File: src/rtl/pb1_oci_pkg.sv
`default_nettype none
// ============================================================================
//  Module      : pb1_oci_pkg
//  Description : Shared constants, state encoding and slot helper for the
//                OCI trace scheduler (DCT capture buffer geometry, source
//                tags, scheduler FSM states).
//  Revision    : 1.0 - initial release
// ============================================================================
package pb1_oci_pkg;

    // DCT capture buffer geometry: three 10-bit slots packed into 30 bits.
    localparam int DCT_SLOTS = 3;
    localparam int ATOM_W    = 9;
    localparam int SLOT_W    = 10;
    localparam int FRAME_W   = 36;

    // Source tag stored in slot bit 9; also used as the arbiter pointer value.
    localparam logic TAG_ITR = 1'b0;
    localparam logic TAG_DTR = 1'b1;

    // Scheduler state encoding.
    typedef logic [1:0] oci_state_t;
    localparam oci_state_t FILL = 2'd0;
    localparam oci_state_t EMIT = 2'd1;
    localparam oci_state_t DONE = 2'd2;

    // Build one buffer slot: {source tag, atom payload}.
    function automatic logic [SLOT_W-1:0] make_slot(input logic tag,
                                                    input logic [ATOM_W-1:0] atom);
        return {tag, atom};
    endfunction

endpackage
`default_nettype wire

File: src/rtl/pb1_oci_rr_arb2.sv
`default_nettype none
// ============================================================================
//  Module      : pb1_oci_rr_arb2
//  Description : Two-requester round-robin arbiter with a registered pointer.
//                A lone requester always wins. Under contention the pointer's
//                owner wins and the pointer moves to the other requester.
//                With no grant the pointer holds.
//  Ports       : clk, reset_n      - clock, async active-low reset
//                i_en              - grants allowed this cycle
//                i_req_itr/i_req_dtr - requests
//                o_gnt_itr/o_gnt_dtr - one-hot (or zero) grants, combinational
//  Revision    : 1.0 - initial release
// ============================================================================
module pb1_oci_rr_arb2
    import pb1_oci_pkg::*;
(
    input  logic clk,
    input  logic reset_n,
    input  logic i_en,
    input  logic i_req_itr,
    input  logic i_req_dtr,
    output logic o_gnt_itr,
    output logic o_gnt_dtr
);

    logic r_ptr;
    logic w_both;

    assign w_both    = i_req_itr & i_req_dtr;
    assign o_gnt_itr = i_en & i_req_itr & (~i_req_dtr | (r_ptr == TAG_ITR));
    assign o_gnt_dtr = i_en & i_req_dtr & (~i_req_itr | (r_ptr == TAG_DTR));

    // Pointer only rotates when a contended grant is actually issued.
    always_ff @(posedge clk or negedge reset_n) begin
        if (!reset_n) begin
            r_ptr <= TAG_ITR;
        end else if (i_en && w_both) begin
            r_ptr <= ~r_ptr;
        end
    end

endmodule
`default_nettype wire

File: src/rtl/pb1_oci_trace_sched.sv
`default_nettype none
// ============================================================================
//  Module      : pb1_oci_trace_sched
//  Description : Packs instruction/data trace atoms into the 3-slot DCT
//                capture buffer, emits full or timed-out partial frames to the
//                trace RAM writer over valid/ready, and sequences the
//                end-of-test flush.
//  Ports       : clk, reset_n               - clock, async active-low reset
//                itr_atom/valid/ready       - instruction trace source
//                dtr_atom/valid/ready       - data trace source
//                test_ending                - level request: flush and stop
//                frame_data/valid/ready     - frame output to trace RAM writer
//                dct_buffer, dct_count      - packing buffer observation
//                test_has_ended             - flush complete, block halted
//                frame_cnt                  - frames emitted (wrapping)
//  Revision    : 1.0 - initial release
// ============================================================================
module pb1_oci_trace_sched
    import pb1_oci_pkg::*;
#(
    parameter int FLUSH_TIMEOUT = 16,
    parameter int CNT_W         = 16
) (
    input  logic                 clk,
    input  logic                 reset_n,
    input  logic [ATOM_W-1:0]    itr_atom,
    input  logic                 itr_valid,
    output logic                 itr_ready,
    input  logic [ATOM_W-1:0]    dtr_atom,
    input  logic                 dtr_valid,
    output logic                 dtr_ready,
    input  logic                 test_ending,
    output logic [FRAME_W-1:0]   frame_data,
    output logic                 frame_valid,
    input  logic                 frame_ready,
    output logic [DCT_SLOTS*SLOT_W-1:0] dct_buffer,
    output logic [3:0]           dct_count,
    output logic                 test_has_ended,
    output logic [CNT_W-1:0]     frame_cnt
);

    localparam int c_IDLE_W = (FLUSH_TIMEOUT < 2) ? 1 : $clog2(FLUSH_TIMEOUT + 1);
    localparam logic [c_IDLE_W-1:0] c_IDLE_LAST = c_IDLE_W'(FLUSH_TIMEOUT - 1);
    localparam logic [c_IDLE_W-1:0] c_IDLE_ONE  = c_IDLE_W'(1);
    localparam logic [CNT_W-1:0]    c_CNT_ONE   = CNT_W'(1);
    localparam logic [3:0]          c_FULL      = 4'(DCT_SLOTS);

    oci_state_t                    r_state;
    logic [3:0]                    r_count;
    logic [DCT_SLOTS*SLOT_W-1:0]   r_buf;
    logic [c_IDLE_W-1:0]           r_idle;
    logic                          r_end_req;
    logic [CNT_W-1:0]              r_frame_cnt;

    logic                          w_arb_en;
    logic                          w_gnt_itr;
    logic                          w_gnt_dtr;
    logic                          w_accept;
    logic [SLOT_W-1:0]             w_slot;
    logic [3:0]                    w_count_acc;
    logic                          w_timeout;

    // reset_n gates the enable so the ready outputs drop the moment reset is
    // asserted, not only after the state register has been cleared.
    assign w_arb_en = reset_n & (r_state == FILL) & (r_count < c_FULL);

    pb1_oci_rr_arb2 u_arb (
        .clk       (clk),
        .reset_n   (reset_n),
        .i_en      (w_arb_en),
        .i_req_itr (itr_valid),
        .i_req_dtr (dtr_valid),
        .o_gnt_itr (w_gnt_itr),
        .o_gnt_dtr (w_gnt_dtr)
    );

    assign w_accept    = w_gnt_itr | w_gnt_dtr;
    assign w_slot      = w_gnt_dtr ? make_slot(TAG_DTR, dtr_atom)
                                   : make_slot(TAG_ITR, itr_atom);
    assign w_count_acc = r_count + {3'b000, w_accept};

    // Fires on the idle cycle that brings the counter up to FLUSH_TIMEOUT.
    assign w_timeout = (FLUSH_TIMEOUT != 0) && !w_accept && (r_count != 4'd0)
                       && (r_idle == c_IDLE_LAST);

    always_ff @(posedge clk or negedge reset_n) begin
        if (!reset_n) begin
            r_state     <= FILL;
            r_count     <= '0;
            r_buf       <= '0;
            r_idle      <= '0;
            r_end_req   <= 1'b0;
            r_frame_cnt <= '0;
        end else begin
            case (r_state)
                FILL: begin
                    if (w_accept) begin
                        case (r_count[1:0])
                            2'd0:    r_buf[SLOT_W-1:0]          <= w_slot;
                            2'd1:    r_buf[2*SLOT_W-1:SLOT_W]   <= w_slot;
                            2'd2:    r_buf[3*SLOT_W-1:2*SLOT_W] <= w_slot;
                            default: ;
                        endcase
                    end
                    r_count <= w_count_acc;
                    if (w_accept || (r_count == 4'd0)) begin
                        r_idle <= '0;
                    end else begin
                        r_idle <= r_idle + c_IDLE_ONE;
                    end
                    // An end request flushes whatever is buffered, including
                    // an atom accepted on the same edge.
                    if (test_ending) begin
                        if (w_count_acc != 4'd0) begin
                            r_state   <= EMIT;
                            r_end_req <= 1'b1;
                        end else begin
                            r_state <= DONE;
                        end
                    end else if ((w_count_acc == c_FULL) || w_timeout) begin
                        r_state <= EMIT;
                    end
                end
                EMIT: begin
                    if (test_ending) begin
                        r_end_req <= 1'b1;
                    end
                    if (frame_ready) begin
                        r_buf       <= '0;
                        r_count     <= '0;
                        r_idle      <= '0;
                        r_frame_cnt <= r_frame_cnt + c_CNT_ONE;
                        r_state     <= (r_end_req || test_ending) ? DONE : FILL;
                    end
                end
                DONE: ;
                default: r_state <= FILL;
            endcase
        end
    end

    assign itr_ready      = w_gnt_itr;
    assign dtr_ready      = w_gnt_dtr;
    assign frame_valid    = (r_state == EMIT);
    assign test_has_ended = (r_state == DONE);
    assign dct_buffer     = r_buf;
    assign dct_count      = r_count;
    assign frame_data     = {r_count, 2'b00, r_buf};
    assign frame_cnt      = r_frame_cnt;

endmodule
`default_nettype wire

File: config.mk
export PLATFORM = asap7
export DESIGN_NAME = pb1_oci_trace_sched
export DESIGN_NICKNAME = d
export VERILOG_FILES = /design/src/rtl/pb1_oci_pkg.sv /design/src/rtl/pb1_oci_rr_arb2.sv /design/src/rtl/pb1_oci_trace_sched.sv
export SDC_FILE = /design/constraint.sdc
export NUM_CORES = 1
export LEC_CHECK = 0
export ABC_AREA = 1
export BUFFER_PORTS_ARGS = -buffer_cell BUFx2_ASAP7_75t_R
export CORE_MARGIN = 1.5
export CORE_UTILIZATION = 53
export CORNER = BC
export CTS_BUF_LIST = BUFx4_ASAP7_75t_R BUFx8_ASAP7_75t_R BUFx16f_ASAP7_75t_R
export CTS_CLUSTER_SIZE = 20
export DETAILED_ROUTE_END_ITERATION = 8
export GPL_ROUTABILITY_DRIVEN = 0
export GPL_TIMING_DRIVEN = 0
export MAX_ROUTING_LAYER = M5
export PLACE_DENSITY = 0.88
export RECOVER_POWER = 100
export SLEW_MARGIN = 20
export SYNTH_ARGS = -nofsm -noshare
export SYNTH_HDL_FRONTEND = slang
export SYNTH_SLANG_ARGS = --single-unit
export TNS_END_PERCENT = 20
File: constraint.sdc
# times in ps, capacitances in fF
create_clock -name clk -period 240 [get_ports clk]
set_input_delay 12 -clock clk [delete_from_list [all_inputs] [get_ports clk]]
set_output_delay 12 -clock clk [all_outputs]
set_load 2 [all_outputs]
### Word-level counts from Yosys, hierarchy flattened

Cells that the tools add are included.

* register bits: 59
* output and inout bits: 90

* add/sub/neg operators: 3
* $lt $le $gt $ge: 1
* equality and inequality tests: 15
* multiplexer cells: 22
* bitwise gates (word level): 14
* reduce and logical (&&, ||, !) cells: 20

Operators with widths (count)
* $mux 30: 2
* $pmux 30 s2: 1
* $mux 10: 4
* $add 16x1->16 const B: 1
* $reduce_and 4->1: 4
* $mux 2: 5
* $mux 5: 2
* $ne 2x1->1 const B: 5
* $pmux 5 s2: 1
* $pmux 4 s2: 1
* $reduce_bool 4->1: 2
* $and 1x1->1: 7
* $ne 2x2->1 const B: 3
* $pmux 2 s3: 1
* $add 5x1->5 const B: 1
* $eq 5x4->1 const B: 1
* $add 4x1->4: 1
* $eq 2x1->1 const B: 2
* $eq 2x2->1 const B: 2
* $eq 4x2->1 const B: 1
* $logic_not 2->1: 2
* $logic_not 4->1: 1
* $lt 4x2->1 const B: 1
* $mux 4: 1
* 11 further kinds: 23

### Depth between registers and ports, before layout

Gate-level depths: netlist (run 1).

* word-level depth: 13
* mapped depth: 10
* mapped depth without buffers: 9

### By module

A second synthesis (run 1) with hierarchy kept.

* cells, all modules: 378
* area total of the unflattened synthesis: 50.491 µm²

By module, submodules not included
* pb1_oci_trace_sched: instances 1, cells each 370, area an instance 49.266 µm²
* pb1_oci_rr_arb2: instances 1, cells each 8, area an instance 1.225 µm²

### Worst setup path after synthesis (run 1)

No wires, ideal clock.

* kind: reg-to-reg
* start: register r_state[0]
* end: register r_frame_cnt[15] (netlist: frame_cnt[15])
* library setup time: 15.1 ps
* arrival: 216.8 ps
* data required time: 224.9 ps
* slack: 8.0 ps
* cell stages (with the launch flop): 10
* path buffers: 0
* clock period less this slack: 232.0 ps
* cells stage by stage: DFFASRHQNx1 INVx5 NAND3x2 NOR2x2 NAND3x2 NOR3x2 NAND3x2 NOR3x2 NAND3x1 XOR2x1

* word-level cells in the longest chain between the ends: 2

RTL lines
* from (decl): RTL line pb1_oci_trace_sched.sv:48 `oci_state_t r_state;`
* from (signal assigned): RTL line pb1_oci_trace_sched.sv:133 `r_state <= (r_end_req || test_ending) ? DONE : FILL;`
* $eq 2x1->1: RTL line pb1_oci_trace_sched.sv:95 `case (r_state)`
* $reduce_and 2->1 (no source line)
* to (signal assigned): RTL line pb1_oci_trace_sched.sv:132 `r_frame_cnt <= r_frame_cnt + c_CNT_ONE;`
* to (decl): RTL line pb1_oci_trace_sched.sv:53 `logic [CNT_W-1:0] r_frame_cnt;`

Every way passes these cells.
A chain may end at the register's enable or synchronous reset.

### Final worst setup path (run 1)

Same ends and word-level chain as after synthesis.

==> flow_metrics.py, run 1 <==
metrics = {
    "worst_setup_path": {
        "critical_path_class": "reg2reg",
        "cp_data_required_time_ps": 271,
        "r2r_cells": 10,
        "crit_path_end_kind": "flop",
        "rr_endpoint": "frame_cnt[15]",
        "crit-reg2reg-launch": "r_state[0]",
        "cp_max_fo": 6,
        "rrSetupSlack_ps": 3,
        "crit_path_start_kind": "flop",
        "cp.arrival_ps": 268,
    },
    "grt": {
        "track_usage_pct": 10.8,
        "grt_pass1_vias": 3535,
        "grt_max_degree": 61,
        "overflow": 0,
        "grt_pass1_wl_mm": 1.75,
    },
    "min_path": {
        "min-delay-start": "itr_valid",
        "min_path_type": "in2reg",
        "hold_end": "u_arb.r_ptr",
        "hold_depth": 4,
    },
    "clock_network": {
        "clk_pin_slew_worst_paths_ps": 16,
        "htreeDepth": 3,
        "clkSinkCount": 59,
        "cts_tree": "done",
        "clk_path_buf_depth": 2,
        "clock_latency_ps": 46,
        "clock-root-buffer": "BUFx4",
        "cts_made_buffers": 9,
    },
    "pwr": {
        "seq_power_share_pct": 47.4,
        "power.share.combinational_pct": 7.5,
        "internal-power_uw": 386,
        "power_leakage_nw": 44.2,
        "clkPwrFrac_pct": 45.1,
        "p_per_area_nw_per_um2": 8510,
        "swShare_pct": 31.2,
        "switching_power_uw": 175,
        "worst_ir_drop_vdd_uv": 2870,
        "finalPower_uw": 561,
    },
    "synth": {
        "syn_area_sq_um": 48.7,
        "synth.distinct_cells": 34,
        "synth_cells": 357,
        "avgSynthCellArea_sq_um": 0.136,
        "yosys_warnings": 1,
        "synth_commonest_cells": "DFFASRHQNx1 (59), INVx1 (59), BUFx2 (42)",
        "synth_top_area_share_pct": 46.0,
        "ys.flop_type": "DFFASRHQNx1",
        "ys_top_cells_by_area": "DFFASRHQNx1 (46%), NOR2x1 (6.7%), AO21x1 (6.5%)",
        "synth_seq_area_share_pct": 46.0,
        "synth_area_leader_cell": "DFFASRHQNx1",
        "ys_seq_elements": 59,
        "async_flop_share_pct": 100,
    },
    "floorplan": {
        "die_w_um": 12.6,
        "fp.dieH_um": 12.6,
        "io-pin-count": 114,
        "die_area_sq_um": 158,
        "start_util_pct": 53.9,
        "rows": 35,
        "core_area_sq_um": 90.3,
    },
    "placement": {
        "port_buffers": 111,
        "place_hpwl_um": 839,
        "dp_cells": 597,
        "pre_cts_ws_ps": -41.6,
    },
    "job": {
        "drv_cap": 0,
    },
    "sta": {
        "whs_ps": 1.59,
        "slew_viol_final": 0,
        "worst_slew_pin_slew_ps": 117,
        "setup_viol": 0,
        "layout_min_cycle_time_ps": 237,
        "skew_ps": 3.05,
        "hold_violations": 0,
        "max_slew_margin_pct": 63.6,
        "rsz0062_at_grt": "yes",
        "fin_crit_sh_pct": 98.6,
        "max_freq_mhz": 4230,
        "worst_slack_ps": 3.39,
    },
    "routing": {
        "antenna_left": 0,
        "dr.pass1.iters": 3,
        "vias_per_cell": 5.74,
        "vias": 3734,
        "avgRoutedWirePerCell_um": 1.70,
        "wl_mm": 1.11,
        "drc": 0,
        "drt-initial-drc-count": 39,
    },
    "cells_and_area": {
        "finalNonFillerCells": 650,
        "area_growth_syn_to_layout_pct": 35.6,
        "nets": 599,
        "diodes": 0,
        "layout-drive-gt1-share_pct": 48.8,
    },
    "run_status": {
        "outcome": "complete, no violations",
    },
}
## per-layer routing
layer	track usage, %	vias up	wire [um]
M5	2.58	0	40
M4	2.95	46	121
M6	-	0	0
M2	19.2	1962	416
M1	-	1436	-
M7	-	-	0
M3	15.9	290	528
## layout by cell type, fill, tap and decap left out, types with 3 or more instances in the layout
master and count:
NAND2x1 13, AO21x1 36, NOR2x1 36, OAI21x1 7, DFFASRHQNx1 59, BUFx2 169, NAND3x2 3, NOR2x2 3
OR4x1 3, BUFx4 9, XOR2x2 10, AND2x2 16, BUFx3 22, INVx1 58, INVx2 8, TIEHIx1 59
NAND3x1 4, AOI21x1 6, OA21x2 25, INVx3 3, AND3x1 9
## critical path: stages, from the launching register on
cell	delay (ps)
DFFASRHQNx1	43
BUFx6f	17
INVx6	6
NAND3x2	17
NOR2x2	17
NAND3x2	22
NOR3x2	16
NAND3x2	24
NOR3x2	17
NAND3x1	20
XOR2x1	17
## worst max path at each step
stage	to	startpoint	cells past startpoint	slack (ps)
after global routing	frame_cnt[15]	r_state[0]	10	-5
after global placement	dct_buffer[14]	reset_n	9	-39
after floorplan	frame_cnt[15]	r_state[0]	9	8
final	frame_cnt[15]	r_state[0]	10	3
after detailed placement	dct_buffer[10]	reset_n	9	-42
after CTS	frame_cnt[15]	r_state[0]	10	-0.1
## power by group through the flow
| stage | Sequential (mW) | Combinational (mW) | Clock [mW] |
|---|---|---|---|
| 3_3_place_gp | 0.274 | 0.0341 | 0 |
| 6_report | 0.266 | 0.0419 | 0.253 |
| 4_1_cts | 0.267 | 0.0393 | 0.252 |
| 3_5_place_dp | 0.274 | 0.0343 | 0 |
| 5_1_grt | 0.266 | 0.0446 | 0.266 |
| 2_1_floorplan | 0.274 | 0.0170 | 0 |
## flip-flops by register name, summed over array words and instances (netlist names)
name and count:
u_arb.r_ptr 1, dct_count 4, frame_cnt 16, r_end_req 1, r_idle 5, r_state 2, dct_buffer 30
## final cells by class
| cell class | count | area, sq um |
|---|---|---|
| Multi-Input combinational cell | 185 | 19.8 |
| Tap cell | 70 | 2.04 |
| Tie cell | 61 | 2.67 |
| Clock inverter | 7 | 0.525 |
| Inverter | 65 | 3.00 |
| Sequential cell | 59 | 22.4 |
| Clock buffer | 9 | 0.919 |
| Fill cell | 449 | 24.3 |
| Buffer | 46 | 3.51 |
| Timing Repair Buffer | 148 | 11.1 |
## timing repair
item	4_1_cts	5_1_grt
hold buffers	13	5
pin swaps	0	6
setup buffers	3	16
gates resized for setup	2	3
hold endpoints to repair	91	8
endpoints found under the setup margin	5	5
## stage by stage
stage	utilization [%]	setup TNS (ps)	area, sq um
3_5_place_dp	68.0	-1344	61.4
3_3_place_gp	68.0	-1177	61.4
6_report	73.0	0	66.0
2_1_floorplan	-	0	51.2
4_1_cts	71.0	-0.143	64.1
5_1_grt	73.0	-4.84	66.0
## cells by family (layout without fill, tap and decap cells)
kind of cell    Yosys count  count (layout)  share of synthesized area [%]
other cells               2              61                          0.180
buf+inv                 111             275                           13.3
xor+xnor                 13              13                           4.34
compound gates           75              75                           15.1
simple gates             97              97                           21.2
flops                    59              59                           46.0
(Power assumes the default switching activity.)
==> inputs of run 2 (changes only) <==
--- a/config.mk
+++ b/config.mk
@@ -7,6 +7,7 @@
 export LEC_CHECK = 0
 export ABC_AREA = 1
 export BUFFER_PORTS_ARGS = -buffer_cell BUFx2_ASAP7_75t_R
+export CAP_MARGIN = 5
 export CORE_MARGIN = 1.5
 export CORE_UTILIZATION = 53
 export CORNER = BC
==> constraint.sdc (replaced) <==
# times in ps, capacitances in fF
create_clock -name clk -period 240 [get_ports clk]
set_input_delay 24 -clock clk [delete_from_list [all_inputs] [get_ports clk]]
set_output_delay 24 -clock clk [all_outputs]
set_load 2 [all_outputs]
==> run 2 against run 1 <==
  * Die area did not move
  * Highest routed layer unchanged
  * Non-clock buffer count down 18
  * Critical path type is now in2reg
  * First-iteration DRC count rose by 41%
  * Combinational power fell by 14%
==> flow_metrics.py, run 2 (synthesis results as in run 1) <==
metrics = {
    "cells_and_area": {
        "layout-drive-gt1-share_pct": 46.3,
        "area_growth_syn_to_layout_pct": 32.4,
        "final_common_cell": "BUFx2",
        "largest_register_ffs": 30,
        "diodes": 0,
        "num-fill-cells": 462,
        "final_cell_mix": "BUFx2 (160), INVx1 (63), DFFASRHQNx1 (59), TIEHIx1 (59), NOR2x1 (37)",
        "fin_area_sq_um": 64.5,
        "nets": 581,
    },
    "floorplan": {
        "start_util_pct": 53.9,
        "io-pin-count": 114,
        "core_area_sq_um": 90.3,
        "die_area_sq_um": 158,
        "rows": 35,
        "fp.dieH_um": 12.6,
        "die_w_um": 12.6,
    },
    "sta": {
        "rsz0062_at_grt": "no",
        "max_freq_mhz": 4290,
        "hold_violations": 0,
        "setup_viol": 0,
        "layout_min_cycle_time_ps": 233,
        "slew_viol_final": 0,
        "worst_slew_pin_slew_ps": 145,
        "fin_crit_sh_pct": 97.2,
        "skew_ps": 3.00,
        "worst_slack_ps": 6.77,
        "max_slew_margin_pct": 54.7,
    },
    "clock_network": {
        "clk_path_buf_depth": 2,
        "cts_tree": "done",
        "clkSinkCount": 59,
        "clock-root-buffer": "BUFx4",
        "htreeDepth": 3,
        "cts_made_buffers": 9,
        "clock_latency_ps": 46,
        "clk_pin_slew_worst_paths_ps": 16,
    },
    "worst_setup_path": {
        "cp_data_required_time_ps": 281,
        "crit_path_start_kind": "primary input",
        "critical_path_class": "in2reg",
        "cp_max_fo": 54,
        "cpMaxStageDelayCell": "BUFx3",
        "r2r_cells": 9,
        "max_stage_delay_ps": 40,
        "crit_path_end_kind": "flop",
        "crit-reg2reg-launch": "r_state[0]",
        "path_cells": "BUFx2, BUFx3, OA21x2, AND3x2, NAND2x2, OAI21x1, OA21x2, BUFx2, NOR2x1, AO21x1",
        "cp.arrival_ps": 274,
        "worstSetupStartpoint": "reset_n",
    },
    "pwr": {
        "worst_ir_drop_vdd_uv": 2890,
        "finalPower_uw": 555,
        "p_per_area_nw_per_um2": 8610,
        "power_leakage_nw": 42.9,
    },
    "placement": {
        "place_hpwl_um": 839,
        "placed_area_sq_um": 61.4,
        "pre_cts_ws_ps": -53.6,
        "port_buffers": 111,
    },
    "routing": {
        "vias_per_cell": 5.77,
        "dr.pass1.iters": 3,
        "drc": 0,
        "vias": 3647,
        "wl_mm": 1.06,
        "drt-initial-drc-count": 55,
        "antenna_left": 0,
        "avgRoutedWirePerCell_um": 1.68,
    },
    "run_status": {
        "outcome": "complete, no violations",
    },
    "min_path": {
        "min_path_type": "in2async",
    },
    "job": {
        "drv_cap": 0,
    },
    "grt": {
        "grt_pass1_vias": 3508,
        "overflow": 0,
        "grt_pass1_wl_mm": 1.72,
        "track_usage_pct": 10.6,
        "grt_max_degree": 61,
    },
}
==> run 2: cell count changes in the layout (fill, tap and decap cells not counted), sizes merged <==
| cell | change |
|---|---|
| BUF | -18 |
==> run 2: metal layers <==
| metal | track usage [%] | wire length [um] | vias to the layer above |
|---|---|---|---|
| M7 | - | 0 | - |
| M6 | - | 0 | 0 |
| M5 | 2.50 | 39 | 0 |
| M4 | 2.92 | 117 | 48 |
| M3 | 15.5 | 493 | 268 |
| M2 | 19.3 | 410 | 1930 |
| M1 | - | - | 1401 |
==> run 2: power breakdown <==
group	switching, mW	leakage [nW]	internal, mW
registers	0	6.91	0.266
logic	0.0244	34.9	0.0118
clock network	0.148	1.04	0.104
total	0.173	42.9	0.382
==> run 2: layout make-up <==
class	count	area, sq um	area share, %
flip-flops and latches	59	22.4	34.7
multi-input cells	185	19.8	30.7
repair buffers	131	9.80	15.2
plain buffers	45	3.41	5.29
inverters	65	2.93	4.55
tie cells	61	2.67	4.14
well taps	70	2.04	3.17
clock buffers	9	0.919	1.43
clock inverters	7	0.525	0.814
==> run 2: final timing paths <==
path | end | slack [ps]
min in group clk | r_end_req | 4
worst min-delay path | dct_buffer[29] | 3
worst min register to register | r_end_req | 40
worst max-delay path | dct_buffer[21] | 7
max in group asynchronous | dct_buffer[11] | 185
worst max register to register | dct_buffer[21] | 10
==> run 2: what timing repair did <==
item / in CTS / in global routing
hold buffers: 1 / 2
resized for setup: 5 / 1
setup endpoints to repair: 31 / 5
setup buffers: 6 / 11
pin swaps: 2 / 5
hold endpoints to repair: 1 / 7
==> run 2: worst max-delay path, delay by kind of cell <==
kind                   cells  cell delay [ps]
AOI/OAI and AO/OA          4               92
buffers and inverters      3               80
and+or+nand+nor            3               51
==> run 2: per-stage QoR <==
step,std cells,setup TNS (ps),hold slack (ps),util [%]
after floorplan,416,0,7.10,-
after global placement,597,-1677,38.5,68.0
after detailed placement,597,-1847,39.5,68.0
after CTS,620,0,1.02,70.4
after global routing,632,0,3.88,71.4
final,632,0,2.98,71.4
